--- src/rtl/demux_pkg.sv ---
// demux_pkg: shared types for the 8-bit demux router
package demux_pkg;
   localparam int DATA_W = 8;
   typedef enum logic [1:0] {LANE_EMPTY, LANE_PARTIAL, LANE_FULL} lane_state_e;
   typedef logic [DATA_W-1:0] byte_t;
endpackage

--- src/rtl/demux_lane_fifo.sv ---
// demux_lane_fifo: one output lane's byte buffer with its routed-byte counter
module demux_lane_fifo
   import demux_pkg::*;
#(
   parameter int DEPTH = 2,
   parameter int CNT_W = 8
) (
   input  logic             clk,
   input  logic             reset,
   input  logic             push,
   input  byte_t            din,
   input  logic             pop,
   output byte_t            dout,
   output logic             valid,
   output logic             full,
   output logic [CNT_W-1:0] route_cnt
);
   localparam int AW = $clog2(DEPTH);
   localparam int CW = AW + 1;
   byte_t       mem [DEPTH];
   logic [AW-1:0] rd_ptr, wr_ptr;
   logic [CW-1:0] count;
   lane_state_e state;
   always_comb begin
      state = count == '0 ? LANE_EMPTY : count == CW'(DEPTH) ? LANE_FULL : LANE_PARTIAL;
      valid = state != LANE_EMPTY;
      full  = state == LANE_FULL;
      dout  = mem[rd_ptr];
   end
   // push and pop arrive already qualified by full/valid from the router
   always_ff @(posedge clk) begin
      if (reset) begin
         for (int i = 0; i < DEPTH; i++) mem[i] <= '0;
         rd_ptr    <= '0;
         wr_ptr    <= '0;
         count     <= '0;
         route_cnt <= '0;
      end else begin
         if (push) begin
            mem[wr_ptr] <= din;
            wr_ptr      <= wr_ptr + AW'(1);
            route_cnt   <= route_cnt + CNT_W'(1);
         end
         if (pop) rd_ptr <= rd_ptr + AW'(1);
         count <= count + CW'(push) - CW'(pop);
      end
   end
endmodule

--- src/rtl/eight_bit_demux_router.sv ---
// eight_bit_demux_router: steers one byte stream into two independently buffered lanes
module eight_bit_demux_router
   import demux_pkg::*;
#(
   parameter int DEPTH = 2,
   parameter int CNT_W = 8
) (
   input  logic             clk,
   input  logic             reset,
   input  byte_t            In_Data,
   input  logic             In_SEL,
   input  logic             In_Valid,
   output logic             In_Ready,
   output byte_t            DEMUX_Out_0,
   output logic             Out_Valid_0,
   input  logic             Out_Ready_0,
   output byte_t            DEMUX_Out_1,
   output logic             Out_Valid_1,
   input  logic             Out_Ready_1,
   output logic [CNT_W-1:0] Route_Cnt_0,
   output logic [CNT_W-1:0] Route_Cnt_1
);
   logic full_0, full_1, push, push_0, push_1, pop_0, pop_1;
   // ready depends only on the selected lane's registered fullness, never on consumers
   always_comb begin
      In_Ready = In_SEL ? ~full_1 : ~full_0;
      push     = In_Valid & In_Ready;
      push_0   = push & ~In_SEL;
      push_1   = push & In_SEL;
      pop_0    = Out_Valid_0 & Out_Ready_0;
      pop_1    = Out_Valid_1 & Out_Ready_1;
   end
   demux_lane_fifo #(.DEPTH(DEPTH), .CNT_W(CNT_W)) u_lane_0 (
      .clk       (clk),
      .reset     (reset),
      .push      (push_0),
      .din       (In_Data),
      .pop       (pop_0),
      .dout      (DEMUX_Out_0),
      .valid     (Out_Valid_0),
      .full      (full_0),
      .route_cnt (Route_Cnt_0)
   );
   demux_lane_fifo #(.DEPTH(DEPTH), .CNT_W(CNT_W)) u_lane_1 (
      .clk       (clk),
      .reset     (reset),
      .push      (push_1),
      .din       (In_Data),
      .pop       (pop_1),
      .dout      (DEMUX_Out_1),
      .valid     (Out_Valid_1),
      .full      (full_1),
      .route_cnt (Route_Cnt_1)
   );
endmodule
--- config.mk ---
export PLATFORM = asap7
export DESIGN_NAME = eight_bit_demux_router
export DESIGN_NICKNAME = d
export VERILOG_FILES = /design/src/rtl/demux_pkg.sv /design/src/rtl/demux_lane_fifo.sv /design/src/rtl/eight_bit_demux_router.sv
export SDC_FILE = /design/constraint.sdc
export NUM_CORES = 1
export LEC_CHECK = 0
export ABC_AREA = 1
export ABC_CLOCK_PERIOD_IN_PS = 370
export BUFFER_PORTS_ARGS = -buffer_cell BUFx4_ASAP7_75t_R
export CAP_MARGIN = 25
export CORE_MARGIN = 0.5
export CORE_UTILIZATION = 49
export CORNER = WC
export CTS_CLUSTER_DIAMETER = 20
export DETAILED_ROUTE_END_ITERATION = 16
export GPL_TIMING_DRIVEN = 0
export PLACE_DENSITY = 0.72
export SLEW_MARGIN = 10
export SYNTH_ARGS = -nofsm -noshare
export SYNTH_HDL_FRONTEND = slang
export SYNTH_SLANG_ARGS = --single-unit
--- constraint.sdc ---
# times in ps, capacitances in fF
create_clock -name clk -period 370 [get_ports clk]
set_input_delay 18.5 -clock clk [delete_from_list [all_inputs] [get_ports clk]]
set_output_delay 18.5 -clock clk [all_outputs]
set_load 1 [all_outputs]
# Yosys cells after proc, flatten, opt, wreduce, memory -nomap -nowiden
# Memory sizes are Yosys's and may differ from the RTL's. A register that Yosys moved wholly into a read port is not among the register bits.
# Cells that the tools add are included.
# totals
wordCells	61
input_bits	14
n_memories	2
ff_bits	24
mem_bits_rw	32
# mem_list
name	words	width	read_ports	rd_clocked_by_memory_dff	write_ports	line	rtl
u_lane_0.mem	2	8	1	1	2	demux_lane_fifo.sv:20	byte_t mem [DEPTH];
u_lane_1.mem	2	8	1	1	2	demux_lane_fifo.sv:20	
# op_classes
n_addsub	10
eq_ne	4
n_bitwise	8
n_reduce_logical	6
n_mux	23
# op_table
op	n
2-to-1 mux 1 bit	17
adder 8 x 1 -> 8 bit (second input constant)	2
2-to-1 mux 8 bit	2
OR reduction 8 bit	2
== test 2 bit (second input constant)	4
2-to-1 mux 2 bit	4
AND 1 bit	5
adder 1 bit (second input constant)	4
adder 2 x 1 -> 2 bit	2
zero test 2 bit	2
nonzero test 2 bit	2
subtractor 2 x 1 -> 2 bit	2
inverter 1 bit	3

# Longest topological paths before layout
# Gate-level depths: netlist (run 1).
# depth
depth_word	13
mapped_depth	8
mapped_depth_nobuf	7

# Cells and area by module
# From an unflattened synthesis (run 1), not the netlist that was laid out.
# unflattened
cells_unflattened	289
hier_area_um2	39.847
# by_module_without_submodules
module	seq_area_each_um2	cells_per_inst	n_inst	area_per_inst_um2
demux_lane_fifo	8.456	139	2	19.333
eight_bit_demux_router	0.000	11	1	1.181

# Worst setup path after synthesis (run 1)
# No wires, ideal clock.
# synth_path
path_type	register to register
from	reg u_lane_1.count[0]
to	mem u_lane_1.mem[0][0] (netlist bit)
slack_ps	41.5
t_arrival_ps	298.6
synth_period_minus_slack_ps	328.5
stages_incl_launch_ff	8
setup_time_ps	29.9
path_buffers	1
cell_sequence	DFFHQNx1 INVx3 OAI21x1 NOR2x2 AND3x1 BUFx3 NAND2x1 OAI21x1
# synth_rtl
item	line	rtl
start, declared	demux_lane_fifo.sv:22	logic [CW-1:0] count;
start signal, assigned	demux_lane_fifo.sv:45	count <= count + CW'(push) - CW'(pop);
end, declared	demux_lane_fifo.sv:20	

==> results of run 1 <==
timing repair:
item / in CTS / in global routing
setup buffers: 0 / 8
setup endpoints to repair: 16 / 6
pin swaps: 0 / 0
gates resized for setup: 10 / 1
endpoints found under the hold margin: 43 / 2
hold buffers: 20 / 2
per-layer routing:
metal	vias to the layer above	GRT usage [%]	part of all wire (%)
M7	-	0	0
M6	0	0	0
M5	0	3.501	3.0
M4	33	2.886	6.3
M3	101	18.05	51
M2	1404	19.48	40
M1	1174	-	-
registers in the layout (all words and copies together) (netlist names), named ones only:
name                cells
u_lane_0.count          2
u_lane_0.mem           16
u_lane_0.rd_ptr         1
u_lane_0.route_cnt      8
u_lane_0.wr_ptr         1
u_lane_1.count          2
u_lane_1.mem           16
u_lane_1.rd_ptr         1
u_lane_1.route_cnt      8
u_lane_1.wr_ptr         1
layout make-up:
cell class / instances / area [sq um] / share of cell area [%]
multi-input combinational: 201 / 20.34 / 38.84
buffer: 14 / 1.764 / 3.369
tap: 66 / 1.925 / 3.675
sequential: 58 / 16.91 / 32.29
timing repair buffer: 78 / 7.261 / 13.86
clock buffer: 16 / 2.289 / 4.371
inverter: 42 / 1.881 / 3.591
metrics by stage:
stage | TNS (ps) | std cells | util [%] | total power [mW]
final | 0 | 475 | 65.18 | 0.3468
after global placement | 0 | 429 | 58.88 | 0.2009
after detailed placement | 0 | 429 | 58.88 | 0.2013
after floorplan | 0 | 315 | - | 0.1868
after global routing | -1.444 | 475 | 65.18 | 0.3561
after CTS | 0 | 465 | 63.91 | 0.3463
power groups by stage:
stage                     combinational [mW]  sequential [mW]  clock [mW]
after floorplan                       0.0243            0.162           0
after global placement                0.0381            0.163           0
after detailed placement              0.0384            0.163           0
after CTS                             0.0422            0.157       0.148
after global routing                  0.0467            0.157       0.153
final                                 0.0443            0.156       0.146
layout by cell type, fill, tap and decap left out, drive strengths merged, types with 5 or more instances in the layout:
master	Yosys	routed
AND2	8	8
NOR2	41	41
OA21	5	5
NAND2	48	48
DFFHQN	58	58
AND3	14	14
AO21	28	28
OAI21	39	39
AOI21	9	9
BUF	14	108
INV	42	42
cell families (layout without fill, tap and decap cells):
family / after synthesis / in the layout / share of synthesized area [%]
AOI/OAI and AO/OA: 84 / 84 / 22.43
DFF: 58 / 58 / 41.77
and+or+nand+nor: 117 / 117 / 27.80
buffers and inverters: 56 / 150 / 7.994
final timing paths:
path	from	to	slack (ps)	depth (start not counted)
worst max-delay path	u_lane_1.count[0]	u_lane_1.mem[0][5]	11	7
worst min-delay path	reset	u_lane_0.wr_ptr	5	4
worst max register to register	u_lane_1.count[0]	u_lane_1.mem[0][5]	11	7
worst min register to register	u_lane_0.mem[0][3]	u_lane_0.mem[0][3]	75	1
critical path: stages, from the launching register on:
cell	delay, ps
DFFHQNx1_ASAP7_75t_R	117
INVx3_ASAP7_75t_R	22
OAI21x1_ASAP7_75t_R	28
NOR2x2_ASAP7_75t_R	34
AND3x1_ASAP7_75t_R	43
BUFx3_ASAP7_75t_R	47
NAND2x1_ASAP7_75t_R	25
OAI21x1_ASAP7_75t_R	14
==> metrics.json, run 1 <==
{
  "outcome": "finished, final reports clean",
  "die_h_um": 10.09,
  "dominant_cell_type_by_area_after_synthesis": "DFFHQNx1_ASAP7_75t_R",
  "placement.io_buffers": 48,
  "drt-m2-wl_um": 268,
  "antenna_cells_inserted": 0,
  "post-synth-top-count-cell": "DFFHQNx1_ASAP7_75t_R",
  "internal-power_mw": 0.2649,
  "core-area_sq_um": 80.35,
  "timing.critical_path.from_type": "flip-flop",
  "ioPinCount": 49,
  "comb_power_share_pct": 12.8,
  "post-route-period-util_pct": 96.95,
  "p_leak_nw": 753.9,
  "hold_ws_ps": 4.922,
  "finalWirelength_um": 670,
  "clkLatencyLatePin_ps": 94,
  "ys_dominant_reg_cell": "DFFHQNx1_ASAP7_75t_R",
  "syn_nets": 329,
  "gp_congestion": 0.5059,
  "rows": 33,
  "tritoncts": "done",
  "numCtsBuffers": 9,
  "power_switching_mw": 0.08115,
  "cts_num_sinks": 58,
  "vias_in_the_first_global_route": 2713,
  "dp_hpwl_um": 486.7,
  "number_of_optimization_iterations_in_the_first_detailed_route_pass": 2,
  "synth_cells": 315,
  "power_density_nw_per_um2": 6622,
  "max-cap-violations": 0,
  "initialDrtViolationCount": 28,
  "grt_first_pass_wirelength_um": 1138,
  "worst_ep_arrival_time_ps": 428,
  "async_reset_ff_share_pct": 0,
  "viasPerCell": 5.709,
  "ys_warn_count": 1,
  "yosys.cell_types.count": 26,
  "placedInstanceArea_sq_um": 47.31,
  "floorplan.die.width_um": 10.09,
  "critical_path.endpoint_type": "flip-flop",
  "maxSlewViolCount": 0,
  "final_layout_size_suffix_gt1_share_pct": 33.25,
  "starting_density_of_the_core_pct": 50.39,
  "m4_wirelength_um": 42,
  "vias": 2712,
  "timing.clock.skew_ps": 8.953,
  "post_synth_instance_area_sq_um": 40.49,
  "htreeDepth": 3,
  "ys_ff_latch": 58,
  "switching_share_pct": 23.40,
  "crit_type": "flip-flop to flip-flop",
  "ys_top_cells_by_area": "DFFHQNx1_ASAP7_75t_R (42%), OAI21x1_ASAP7_75t_R (11%), NAND2x1_ASAP7_75t_R (9.9%), NOR2x1_ASAP7_75t_R (7.1%), AO21x1_ASAP7_75t_R (6.0%)",
  "critical_path_peak_fanout": 9,
  "grt_max_degree": 11,
  "clk_path_buf_depth": 2,
  "setup_viol_count_final": 0,
  "globalRouteTotalUtil_pct": 8.989,
  "areaGrowthSynthToFinish_pct": 29.35,
  "fmax_ghz": 2.788,
  "detailedPlace.worstSlack_ps": 20.12,
  "finalNetCount": 418,
  "fillCellCount": 468,
  "netlist.area_leader.share_pct": 41.77,
  "sequential_fraction_of_design_power_pct": 45.1,
  "design_area_sq_um": 52.37,
  "postLayoutSetupSlackWorst_ps": 11.30,
  "synth_common_cells": "DFFHQNx1_ASAP7_75t_R (58), NAND2x1_ASAP7_75t_R (46), INVx1_ASAP7_75t_R (40), OAI21x1_ASAP7_75t_R (39), NOR2x1_ASAP7_75t_R (33)",
  "max-slew-margin-rel_pct": 62.06,
  "ant_nets": 0,
  "clock-root-buffer": "BUFx2_ASAP7_75t_R",
  "drc": 0,
  "syn-mean-instance-area_sq_um": 0.1285,
  "grt_overflow": 0,
  "dieArea_sq_um": 101.8,
  "power.share.clock_pct": 42.1,
  "vdd_drop_max_mv": 2.682,
  "synth_seq_area_share_pct": 41.77,
  "hp-class": "input port to flip-flop",
  "worst_pin_slew_ps": 121.4,
  "cp.required_ps": 439,
  "clk_pin_slew_worst_setup_hold_paths_ps": 50,
  "count_of_endpoints_failing_hold_in_the_final_timing_report": 0,
  "wl_per_cell_um": 1.411,
  "min_period_ps": 358.7,
  "routed-wl-m3_um": 339
}
No activity file was read; power rests on OpenSTA's default activity.
==> inputs of run 2 (changes only) <==
--- a/config.mk
+++ b/config.mk
@@ -7,15 +7,15 @@
 export LEC_CHECK = 0
 export ABC_AREA = 1
 export ABC_CLOCK_PERIOD_IN_PS = 370
-export BUFFER_PORTS_ARGS = -buffer_cell BUFx4_ASAP7_75t_R
+export BUFFER_PORTS_ARGS = -buffer_cell BUFx2_ASAP7_75t_R
 export CAP_MARGIN = 25
 export CORE_MARGIN = 0.5
-export CORE_UTILIZATION = 49
+export CORE_UTILIZATION = 38
 export CORNER = WC
 export CTS_CLUSTER_DIAMETER = 20
 export DETAILED_ROUTE_END_ITERATION = 16
 export GPL_TIMING_DRIVEN = 0
-export PLACE_DENSITY = 0.72
+export PLACE_DENSITY = 0.59
 export SLEW_MARGIN = 10
 export SYNTH_ARGS = -nofsm -noshare
 export SYNTH_HDL_FRONTEND = slang
==> metrics.json, run 2 (synthesis results as in run 1) <==
{
  "rows": {"value": 38, "change": "+15%"},
  "number_of_optimization_iterations_in_the_first_detailed_route_pass": {"value": 3, "change": "+1"},
  "placed_cell_count": {"value": 439, "change": "+2.3%"},
  "hp-class": "input port to flip-flop",
  "die_h": {"value": 11.32, "unit": "um", "change": "+12%"},
  "timing.reg2reg.setup_slack": {"value": 20, "unit": "ps", "change": "+8 ps"},
  "min_period": {"value": 350.4, "unit": "ps", "change": "-8.297 ps"},
  "reg2reg_from": "u_lane_0.count[1]",
  "clock-root-buffer": "BUFx2_ASAP7_75t_R",
  "dp_hpwl": {"value": 491.1, "unit": "um", "change": "+0.90%"},
  "timing.critical_path.to": "u_lane_0.mem[1][6]",
  "final_setup_tns": {"value": 0, "unit": "ps", "change": "unchanged"},
  "numCtsBuffers": {"value": 9, "change": "unchanged"},
  "post-route-period-util": {"value": 94.70, "unit": "%", "change": "-2.2 points"},
  "critical_path.endpoint_type": "flip-flop",
  "fillCellCount": {"value": 601, "change": "+28%"},
  "timing.critical_path.from_type": "flip-flop",
  "grt_first_pass_wirelength": {"value": 1076, "unit": "um", "change": "-5.4%"},
  "path_cells": "INVx1 -> AOI21x1 -> AND3x1 -> BUFx2 -> NAND2x1 -> OAI21x1",
  "vdd_drop_max": {"value": 2.364, "unit": "mV", "change": "-12%"},
  "top_regs": "u_lane_0.mem x16, u_lane_1.mem x16",
  "areaGrowthSynthToFinish_pct": 21.97,
  "htreeDepth": {"value": 3, "change": "unchanged"},
  "placedInstanceArea": {"value": 46.20, "unit": "sq um", "change": "-2.3%"},
  "vias": {"value": 2635, "change": "-2.8%"},
  "detailedPlace.worstSlack": {"value": 20.66, "unit": "ps", "change": "+0.5474 ps"},
  "post_route_total_power": {"value": 0.3002, "unit": "mW", "change": "-13%"},
  "timing.rr.end": "u_lane_0.mem[1][6]",
  "worst_pin_slew": {"value": 115.0, "unit": "ps", "change": "-6.369 ps"},
  "viasPerCell": {"value": 5.536, "change": "-3.0%"},
  "maxSlewViolCount": {"value": 0, "change": "unchanged"},
  "critical_path_peak_fanout": {"value": 8, "change": "-1"},
  "finish.utilization": {"value": 46.91, "unit": "%", "change": "-18 points"},
  "final_common_cell": "BUFx2_ASAP7_75t_R",
  "starting_density_of_the_core": {"value": 38.46, "unit": "%", "change": "-12 points"},
  "floorplan.die.width": {"value": 11.32, "unit": "um", "change": "+12%"},
  "count_of_endpoints_failing_hold_in_the_final_timing_report": {"value": 0, "change": "unchanged"},
  "core-area": {"value": 105.3, "unit": "sq um", "change": "+31%"},
  "tritoncts": "done",
  "initialDrtViolationCount": {"value": 31, "change": "+11%"},
  "max-slew-margin-rel": {"value": 64.05, "unit": "%", "change": "+2.0 points"},
  "grt_overflow": {"value": 0, "change": "unchanged"},
  "setup_viol_count_final": {"value": 0, "change": "unchanged"},
  "vias_in_the_first_global_route": {"value": 2520, "change": "-7.1%"},
  "p_leak": {"value": 638.0, "unit": "nW", "change": "-15%"},
  "postLayoutSetupSlackWorst": {"value": 19.59, "unit": "ps", "change": "+8.297 ps"},
  "multi_input_gate_area": {"value": 20.34, "unit": "sq um", "change": "unchanged"},
  "drc": {"value": 0, "change": "unchanged"},
  "max-cap-violations": {"value": 0, "change": "unchanged"},
  "worst_ep_arrival_time": {"value": 417, "unit": "ps", "change": "-10 ps"},
  "antenna_cells_inserted": {"value": 0, "change": "unchanged"},
  "final_layout_size_suffix_gt1_share": {"value": 31.75, "unit": "%", "change": "-1.5 points"},
  "finalWirelength": {"value": 639, "unit": "um", "change": "-4.6%"},
  "largest_stage_delay_on_the_critical_path": {"value": 119, "unit": "ps", "change": "+2 ps"},
  "fmax": {"value": 2.854, "unit": "GHz", "change": "+2.4%"},
  "timing.clock.skew": {"value": 8.688, "unit": "ps", "change": "-0.2645 ps"},
  "cp.required": {"value": 437, "unit": "ps", "change": "-2 ps"},
  "design_area": {"value": 49.38, "unit": "sq um", "change": "-5.7%"},
  "worst-r2r-cell-count": {"value": 6, "change": "-1"},
  "grt_setup_unrepaired": "no",
  "clkLatencyLatePin": {"value": 90, "unit": "ps", "change": "-4 ps"},
  "clk_path_buf_depth": {"value": 2, "change": "unchanged"},
  "most-common-layout-cells": "BUFx2_ASAP7_75t_R (85), DFFHQNx1_ASAP7_75t_R (58), NAND2x1_ASAP7_75t_R (46), INVx1_ASAP7_75t_R (40), OAI21x1_ASAP7_75t_R (39)",
  "globalRouteTotalUtil": {"value": 6.738, "unit": "%", "change": "-2.3 points"},
  "timing.critical_path.slowest_stage_cell": "DFFHQNx1_ASAP7_75t_R",
  "clk_pin_slew_worst_setup_hold_paths": {"value": 46, "unit": "ps", "change": "-3 ps"},
  "cts_num_sinks": {"value": 58, "change": "unchanged"},
  "ff_latch_area": {"value": 16.91, "unit": "sq um", "change": "unchanged"},
  "crit_type": "flip-flop to flip-flop",
  "ant_nets": {"value": 0, "change": "unchanged"},
  "power_density": {"value": 6079, "unit": "nW/um^2", "change": "-8.2%"},
  "hold_ws": {"value": 8.366, "unit": "ps", "change": "+3.444 ps"},
  "grt_max_degree": {"value": 17, "change": "+6"},
  "gp_congestion": {"value": 0.5053, "change": "-0.12%"},
  "ioPinCount": {"value": 49, "change": "unchanged"},
  "placement.io_buffers": {"value": 48, "change": "unchanged"},
  "outcome": "finished, final reports clean",
  "wl_per_cell": {"value": 1.342, "unit": "um", "change": "-4.8%"},
  "finalNetCount": {"value": 409, "change": "-2.2%"},
  "dieArea": {"value": 128.2, "unit": "sq um", "change": "+26%"},
  "worstSetupStartpoint": "u_lane_0.count[1]",
  "final_cells": {"value": 476, "change": "+0.21%"}
}
==> run 2: cell count changes in the layout (fill, tap and decap cells not counted) <==
cell                 previous run  this run
BUFx10_ASAP7_75t_R              2         3
BUFx12f_ASAP7_75t_R             2         1
BUFx2_ASAP7_75t_R              38        85
BUFx24_ASAP7_75t_R              2         0
BUFx3_ASAP7_75t_R               7         8
BUFx4_ASAP7_75t_R              48         0
BUFx4f_ASAP7_75t_R              3         1
BUFx6f_ASAP7_75t_R              6         1
==> run 2: repair_timing <==
action | CTS | global route
endpoints found under the setup margin | 16 | 30
hold buffers | 20 | 0
setup buffers | 0 | 3
gates resized for setup | 0 | 2
hold endpoints to repair | 45 | 0
==> run 2: layer usage <==
metal  GRT usage [%]  routed length (um)
M2             15.25                 278
M3             13.17                 303
M4             3.023                  44
M5             1.529                  13
M6                 0                   0
M7                 0                   0
==> run 2: how the worst min path moves through the flow <==
stage | cells past startpoint | to | start
detailed placement | 3 | u_lane_0.mem[0][6] | In_Data[6]
floorplan | 2 | u_lane_0.mem[0][0] | In_Data[0]
CTS | 4 | u_lane_0.rd_ptr | Out_Ready_0
global route | 4 | u_lane_1.rd_ptr | Out_Ready_1
finish | 4 | u_lane_0.wr_ptr | reset
global placement | 3 | u_lane_0.mem[0][6] | In_Data[6]
==> run 2: critical path: cells and delay by family, from the launching register on <==
kind,cells,cell delay [ps]
compound gates,2,52
buf+inv,2,81
flops,1,119
simple gates,2,72
==> run 2: final cells by class <==
cell class,instances,share of cell area (%)
plain buffers,12,2.510
multi-input cells,201,41.19
inverters,42,3.809
clock buffers,16,3.248
well taps,76,4.488
repair buffers,71,10.51
flip-flops and latches,58,34.25
==> run 2: where the power goes <==
group	switching (mW)	total, mW	leakage, nW	internal [mW]
clock	0.0505	0.106	25.9	0.0553
combinational	0.0207	0.0381	462	0.0170
sequential	0.00390	0.156	150	0.152
==> inputs of run 3 (changes only) <==
--- a/config.mk
+++ b/config.mk
@@ -10,12 +10,12 @@
 export BUFFER_PORTS_ARGS = -buffer_cell BUFx2_ASAP7_75t_R
 export CAP_MARGIN = 25
 export CORE_MARGIN = 0.5
-export CORE_UTILIZATION = 38
+export CORE_UTILIZATION = 55
 export CORNER = WC
 export CTS_CLUSTER_DIAMETER = 20
 export DETAILED_ROUTE_END_ITERATION = 16
 export GPL_TIMING_DRIVEN = 0
-export PLACE_DENSITY = 0.59
+export PLACE_DENSITY = 0.79
 export SLEW_MARGIN = 10
 export SYNTH_ARGS = -nofsm -noshare
 export SYNTH_HDL_FRONTEND = slang
==> metrics.json, run 3 (synthesis results as in run 1) <==
{
  "core-area": {"value": 71.41, "unit": "sq um", "change": "-32%"},
  "finish.utilization": {"value": 68.25, "unit": "%", "change": "+21 points"},
  "hp-class": "input port to flip-flop",
  "ant_nets": {"value": 0, "change": "unchanged"},
  "floorplan.die.width": {"value": 9.579, "unit": "um", "change": "-15%"},
  "final_cells": {"value": 459, "change": "-3.6%"},
  "number_of_optimization_iterations_in_the_first_detailed_route_pass": {"value": 4, "change": "+1"},
  "dp_hpwl": {"value": 458.7, "unit": "um", "change": "-6.6%"},
  "fmax": {"value": 2.823, "unit": "GHz", "change": "-1.1%"},
  "vdd_drop_max": {"value": 1.887, "unit": "mV", "change": "-20%"},
  "clock-root-buffer": "BUFx2_ASAP7_75t_R",
  "rows": {"value": 31, "change": "-18%"},
  "setup_viol_count_final": {"value": 0, "change": "unchanged"},
  "finalNetCount": {"value": 406, "change": "-0.73%"},
  "critical_path.endpoint_type": "flip-flop",
  "timing.clock.skew": {"value": 7.326, "unit": "ps", "change": "-1.362 ps"},
  "grt_setup_unrepaired": "no",
  "clk_path_buf_depth": {"value": 2, "change": "unchanged"},
  "timing.reg2reg.setup_slack": {"value": 16, "unit": "ps", "change": "-4 ps"},
  "cts_num_sinks": {"value": 58, "change": "unchanged"},
  "maxSlewViolCount": {"value": 0, "change": "unchanged"},
  "worst_ep_arrival_time": {"value": 421, "unit": "ps", "change": "+4 ps"},
  "gp_congestion": {"value": 0.5146, "change": "+1.8%"},
  "worst_pin_slew": {"value": 114.4, "unit": "ps", "change": "-0.6560 ps"},
  "wl_per_cell": {"value": 1.305, "unit": "um", "change": "-2.8%"},
  "critical_path_peak_fanout": {"value": 9, "change": "+1"},
  "drc": {"value": 0, "change": "unchanged"},
  "globalRouteTotalUtil": {"value": 9.142, "unit": "%", "change": "+2.4 points"},
  "final_layout_size_suffix_gt1_share": {"value": 31.23, "unit": "%", "change": "-0.52 points"},
  "cp.required": {"value": 437, "unit": "ps", "change": "about the same"},
  "final_setup_tns": {"value": 0, "unit": "ps", "change": "unchanged"},
  "post-route-period-util": {"value": 95.75, "unit": "%", "change": "+1.0 points"},
  "numCtsBuffers": {"value": 9, "change": "unchanged"},
  "htreeDepth": {"value": 3, "change": "unchanged"},
  "p_leak": {"value": 633.9, "unit": "nW", "change": "-0.64%"},
  "detailedPlace.worstSlack": {"value": 22.67, "unit": "ps", "change": "+2.006 ps"},
  "antenna_cells_inserted": {"value": 0, "change": "unchanged"},
  "starting_density_of_the_core": {"value": 56.70, "unit": "%", "change": "+18 points"},
  "max-slew-margin-rel": {"value": 64.25, "unit": "%", "change": "+0.20 points"},
  "outcome": "finished, final reports clean",
  "vias": {"value": 2619, "change": "-0.61%"},
  "power_density": {"value": 6141, "unit": "nW/um^2", "change": "+1.0%"},
  "grt_max_degree": {"value": 17, "change": "unchanged"},
  "placed_cell_count": {"value": 425, "change": "-3.2%"},
  "most-common-layout-cells": "BUFx2_ASAP7_75t_R (83), DFFHQNx1_ASAP7_75t_R (58), NAND2x1_ASAP7_75t_R (46), INVx1_ASAP7_75t_R (40), OAI21x1_ASAP7_75t_R (39)",
  "top_regs": "u_lane_0.mem x16, u_lane_1.mem x16",
  "crit_type": "flip-flop to flip-flop",
  "die_h": {"value": 9.579, "unit": "um", "change": "-15%"},
  "final_common_cell": "BUFx2_ASAP7_75t_R",
  "ioPinCount": {"value": 49, "change": "unchanged"},
  "use_m3": {"value": 18.26, "unit": "%", "change": "+5.1 points"},
  "areaGrowthSynthToFinish_pct": 20.38,
  "grt_overflow": {"value": 0, "change": "unchanged"},
  "clk_pin_slew_worst_setup_hold_paths": {"value": 42, "unit": "ps", "change": "-4 ps"},
  "timing.critical_path.from_type": "flip-flop",
  "hold_ws": {"value": 5.438, "unit": "ps", "change": "-2.927 ps"},
  "cells_on_worst_hold_path": {"value": 4, "change": "unchanged"},
  "tritoncts": "done",
  "postLayoutSetupSlackWorst": {"value": 15.73, "unit": "ps", "change": "-3.865 ps"},
  "max-cap-violations": {"value": 0, "change": "unchanged"},
  "dieArea": {"value": 91.76, "unit": "sq um", "change": "-28%"},
  "finalWirelength": {"value": 599, "unit": "um", "change": "-6.3%"},
  "min_period": {"value": 354.3, "unit": "ps", "change": "+3.865 ps"},
  "count_of_endpoints_failing_hold_in_the_final_timing_report": {"value": 0, "change": "unchanged"},
  "viasPerCell": {"value": 5.706, "change": "+3.1%"},
  "worst-r2r-cell-count": {"value": 7, "change": "+1"},
  "grt.busiest_layer": "M2",
  "placement.io_buffers": {"value": 48, "change": "unchanged"},
  "fillCellCount": {"value": 419, "change": "-30%"},
  "initialDrtViolationCount": {"value": 69, "change": "+120%"},
  "clkLatencyLatePin": {"value": 91, "unit": "ps", "change": "about the same"},
  "globalRoutem2Util": {"value": 20.49, "unit": "%", "change": "+5.2 points"},
  "vias_in_the_first_global_route": {"value": 2572, "change": "+2.1%"},
  "grt_first_pass_wirelength": {"value": 1053, "unit": "um", "change": "-2.1%"},
  "global_route.usage.m4": {"value": 1.921, "unit": "%", "change": "-1.1 points"}
}
run 3: power by group:
group          leakage [nW]  switching (mW)  internal (mW)  total, mW
Sequential              150         0.00422          0.152      0.157
Clock                  25.9          0.0502         0.0553      0.106
Combinational           458          0.0201         0.0166     0.0371
run 3: repair_timing:
| item | CTS | global route |
|---|---|---|
| resized for setup | 3 | 1 |
| hold buffers | 20 | 0 |
| endpoints found under the hold margin | 44 | 0 |
| setup endpoints to repair | 16 | 10 |
| setup buffers | 0 | 0 |
run 3: per-stage QoR:
| step | power, mW | instance area, sq um |
|---|---|---|
| floorplan | 0.1868 | 40.49 |
| global placement | 0.1974 | 45.80 |
| detailed placement | 0.1977 | 45.80 |
| CTS | 0.3011 | 48.84 |
| global route | 0.3076 | 48.74 |
| finish | 0.2993 | 48.74 |
run 3: final timing paths:
| check | from | to |
|---|---|---|
| min reg2reg | u_lane_1.mem[0][7] | u_lane_1.mem[0][7] |
| max | u_lane_0.count[0] | u_lane_0.mem[0][5] |
| max reg2reg | u_lane_0.count[0] | u_lane_0.mem[0][5] |
| min | reset | u_lane_0.wr_ptr |
run 3: cell type report:
| class | count | area, sq um | share of cell area [%] |
|---|---|---|---|
| Multi-Input combinational cell | 201 | 20.34 | 41.73 |
| Buffer | 12 | 1.239 | 2.543 |
| Clock buffer | 16 | 1.604 | 3.290 |
| Inverter | 42 | 1.881 | 3.859 |
| Sequential cell | 58 | 16.91 | 34.70 |
| Timing Repair Buffer | 68 | 4.957 | 10.17 |
| Tap cell | 62 | 1.808 | 3.709 |
run 3: worst max-delay path, cell delays in order (launching register included):
cell and delay, ps:
DFFHQNx1_ASAP7_75t_R 121, INVx2_ASAP7_75t_R 29, OAI21x1_ASAP7_75t_R 29, NOR2x2_ASAP7_75t_R 34
AND3x1_ASAP7_75t_R 47, BUFx6f_ASAP7_75t_R 37, NAND2x1_ASAP7_75t_R 19, OAI21x1_ASAP7_75t_R 13
run 3: routing by layer:
metal / vias to the layer above / routed length [um] / share of wire [%]
M1: 1150 / - / -
M2: 1356 / 249 / 42
M3: 80 / 296 / 49
M4: 33 / 31 / 5.2
M5: 0 / 21 / 3.5
M6: 0 / 0 / 0
M7: - / 0 / 0
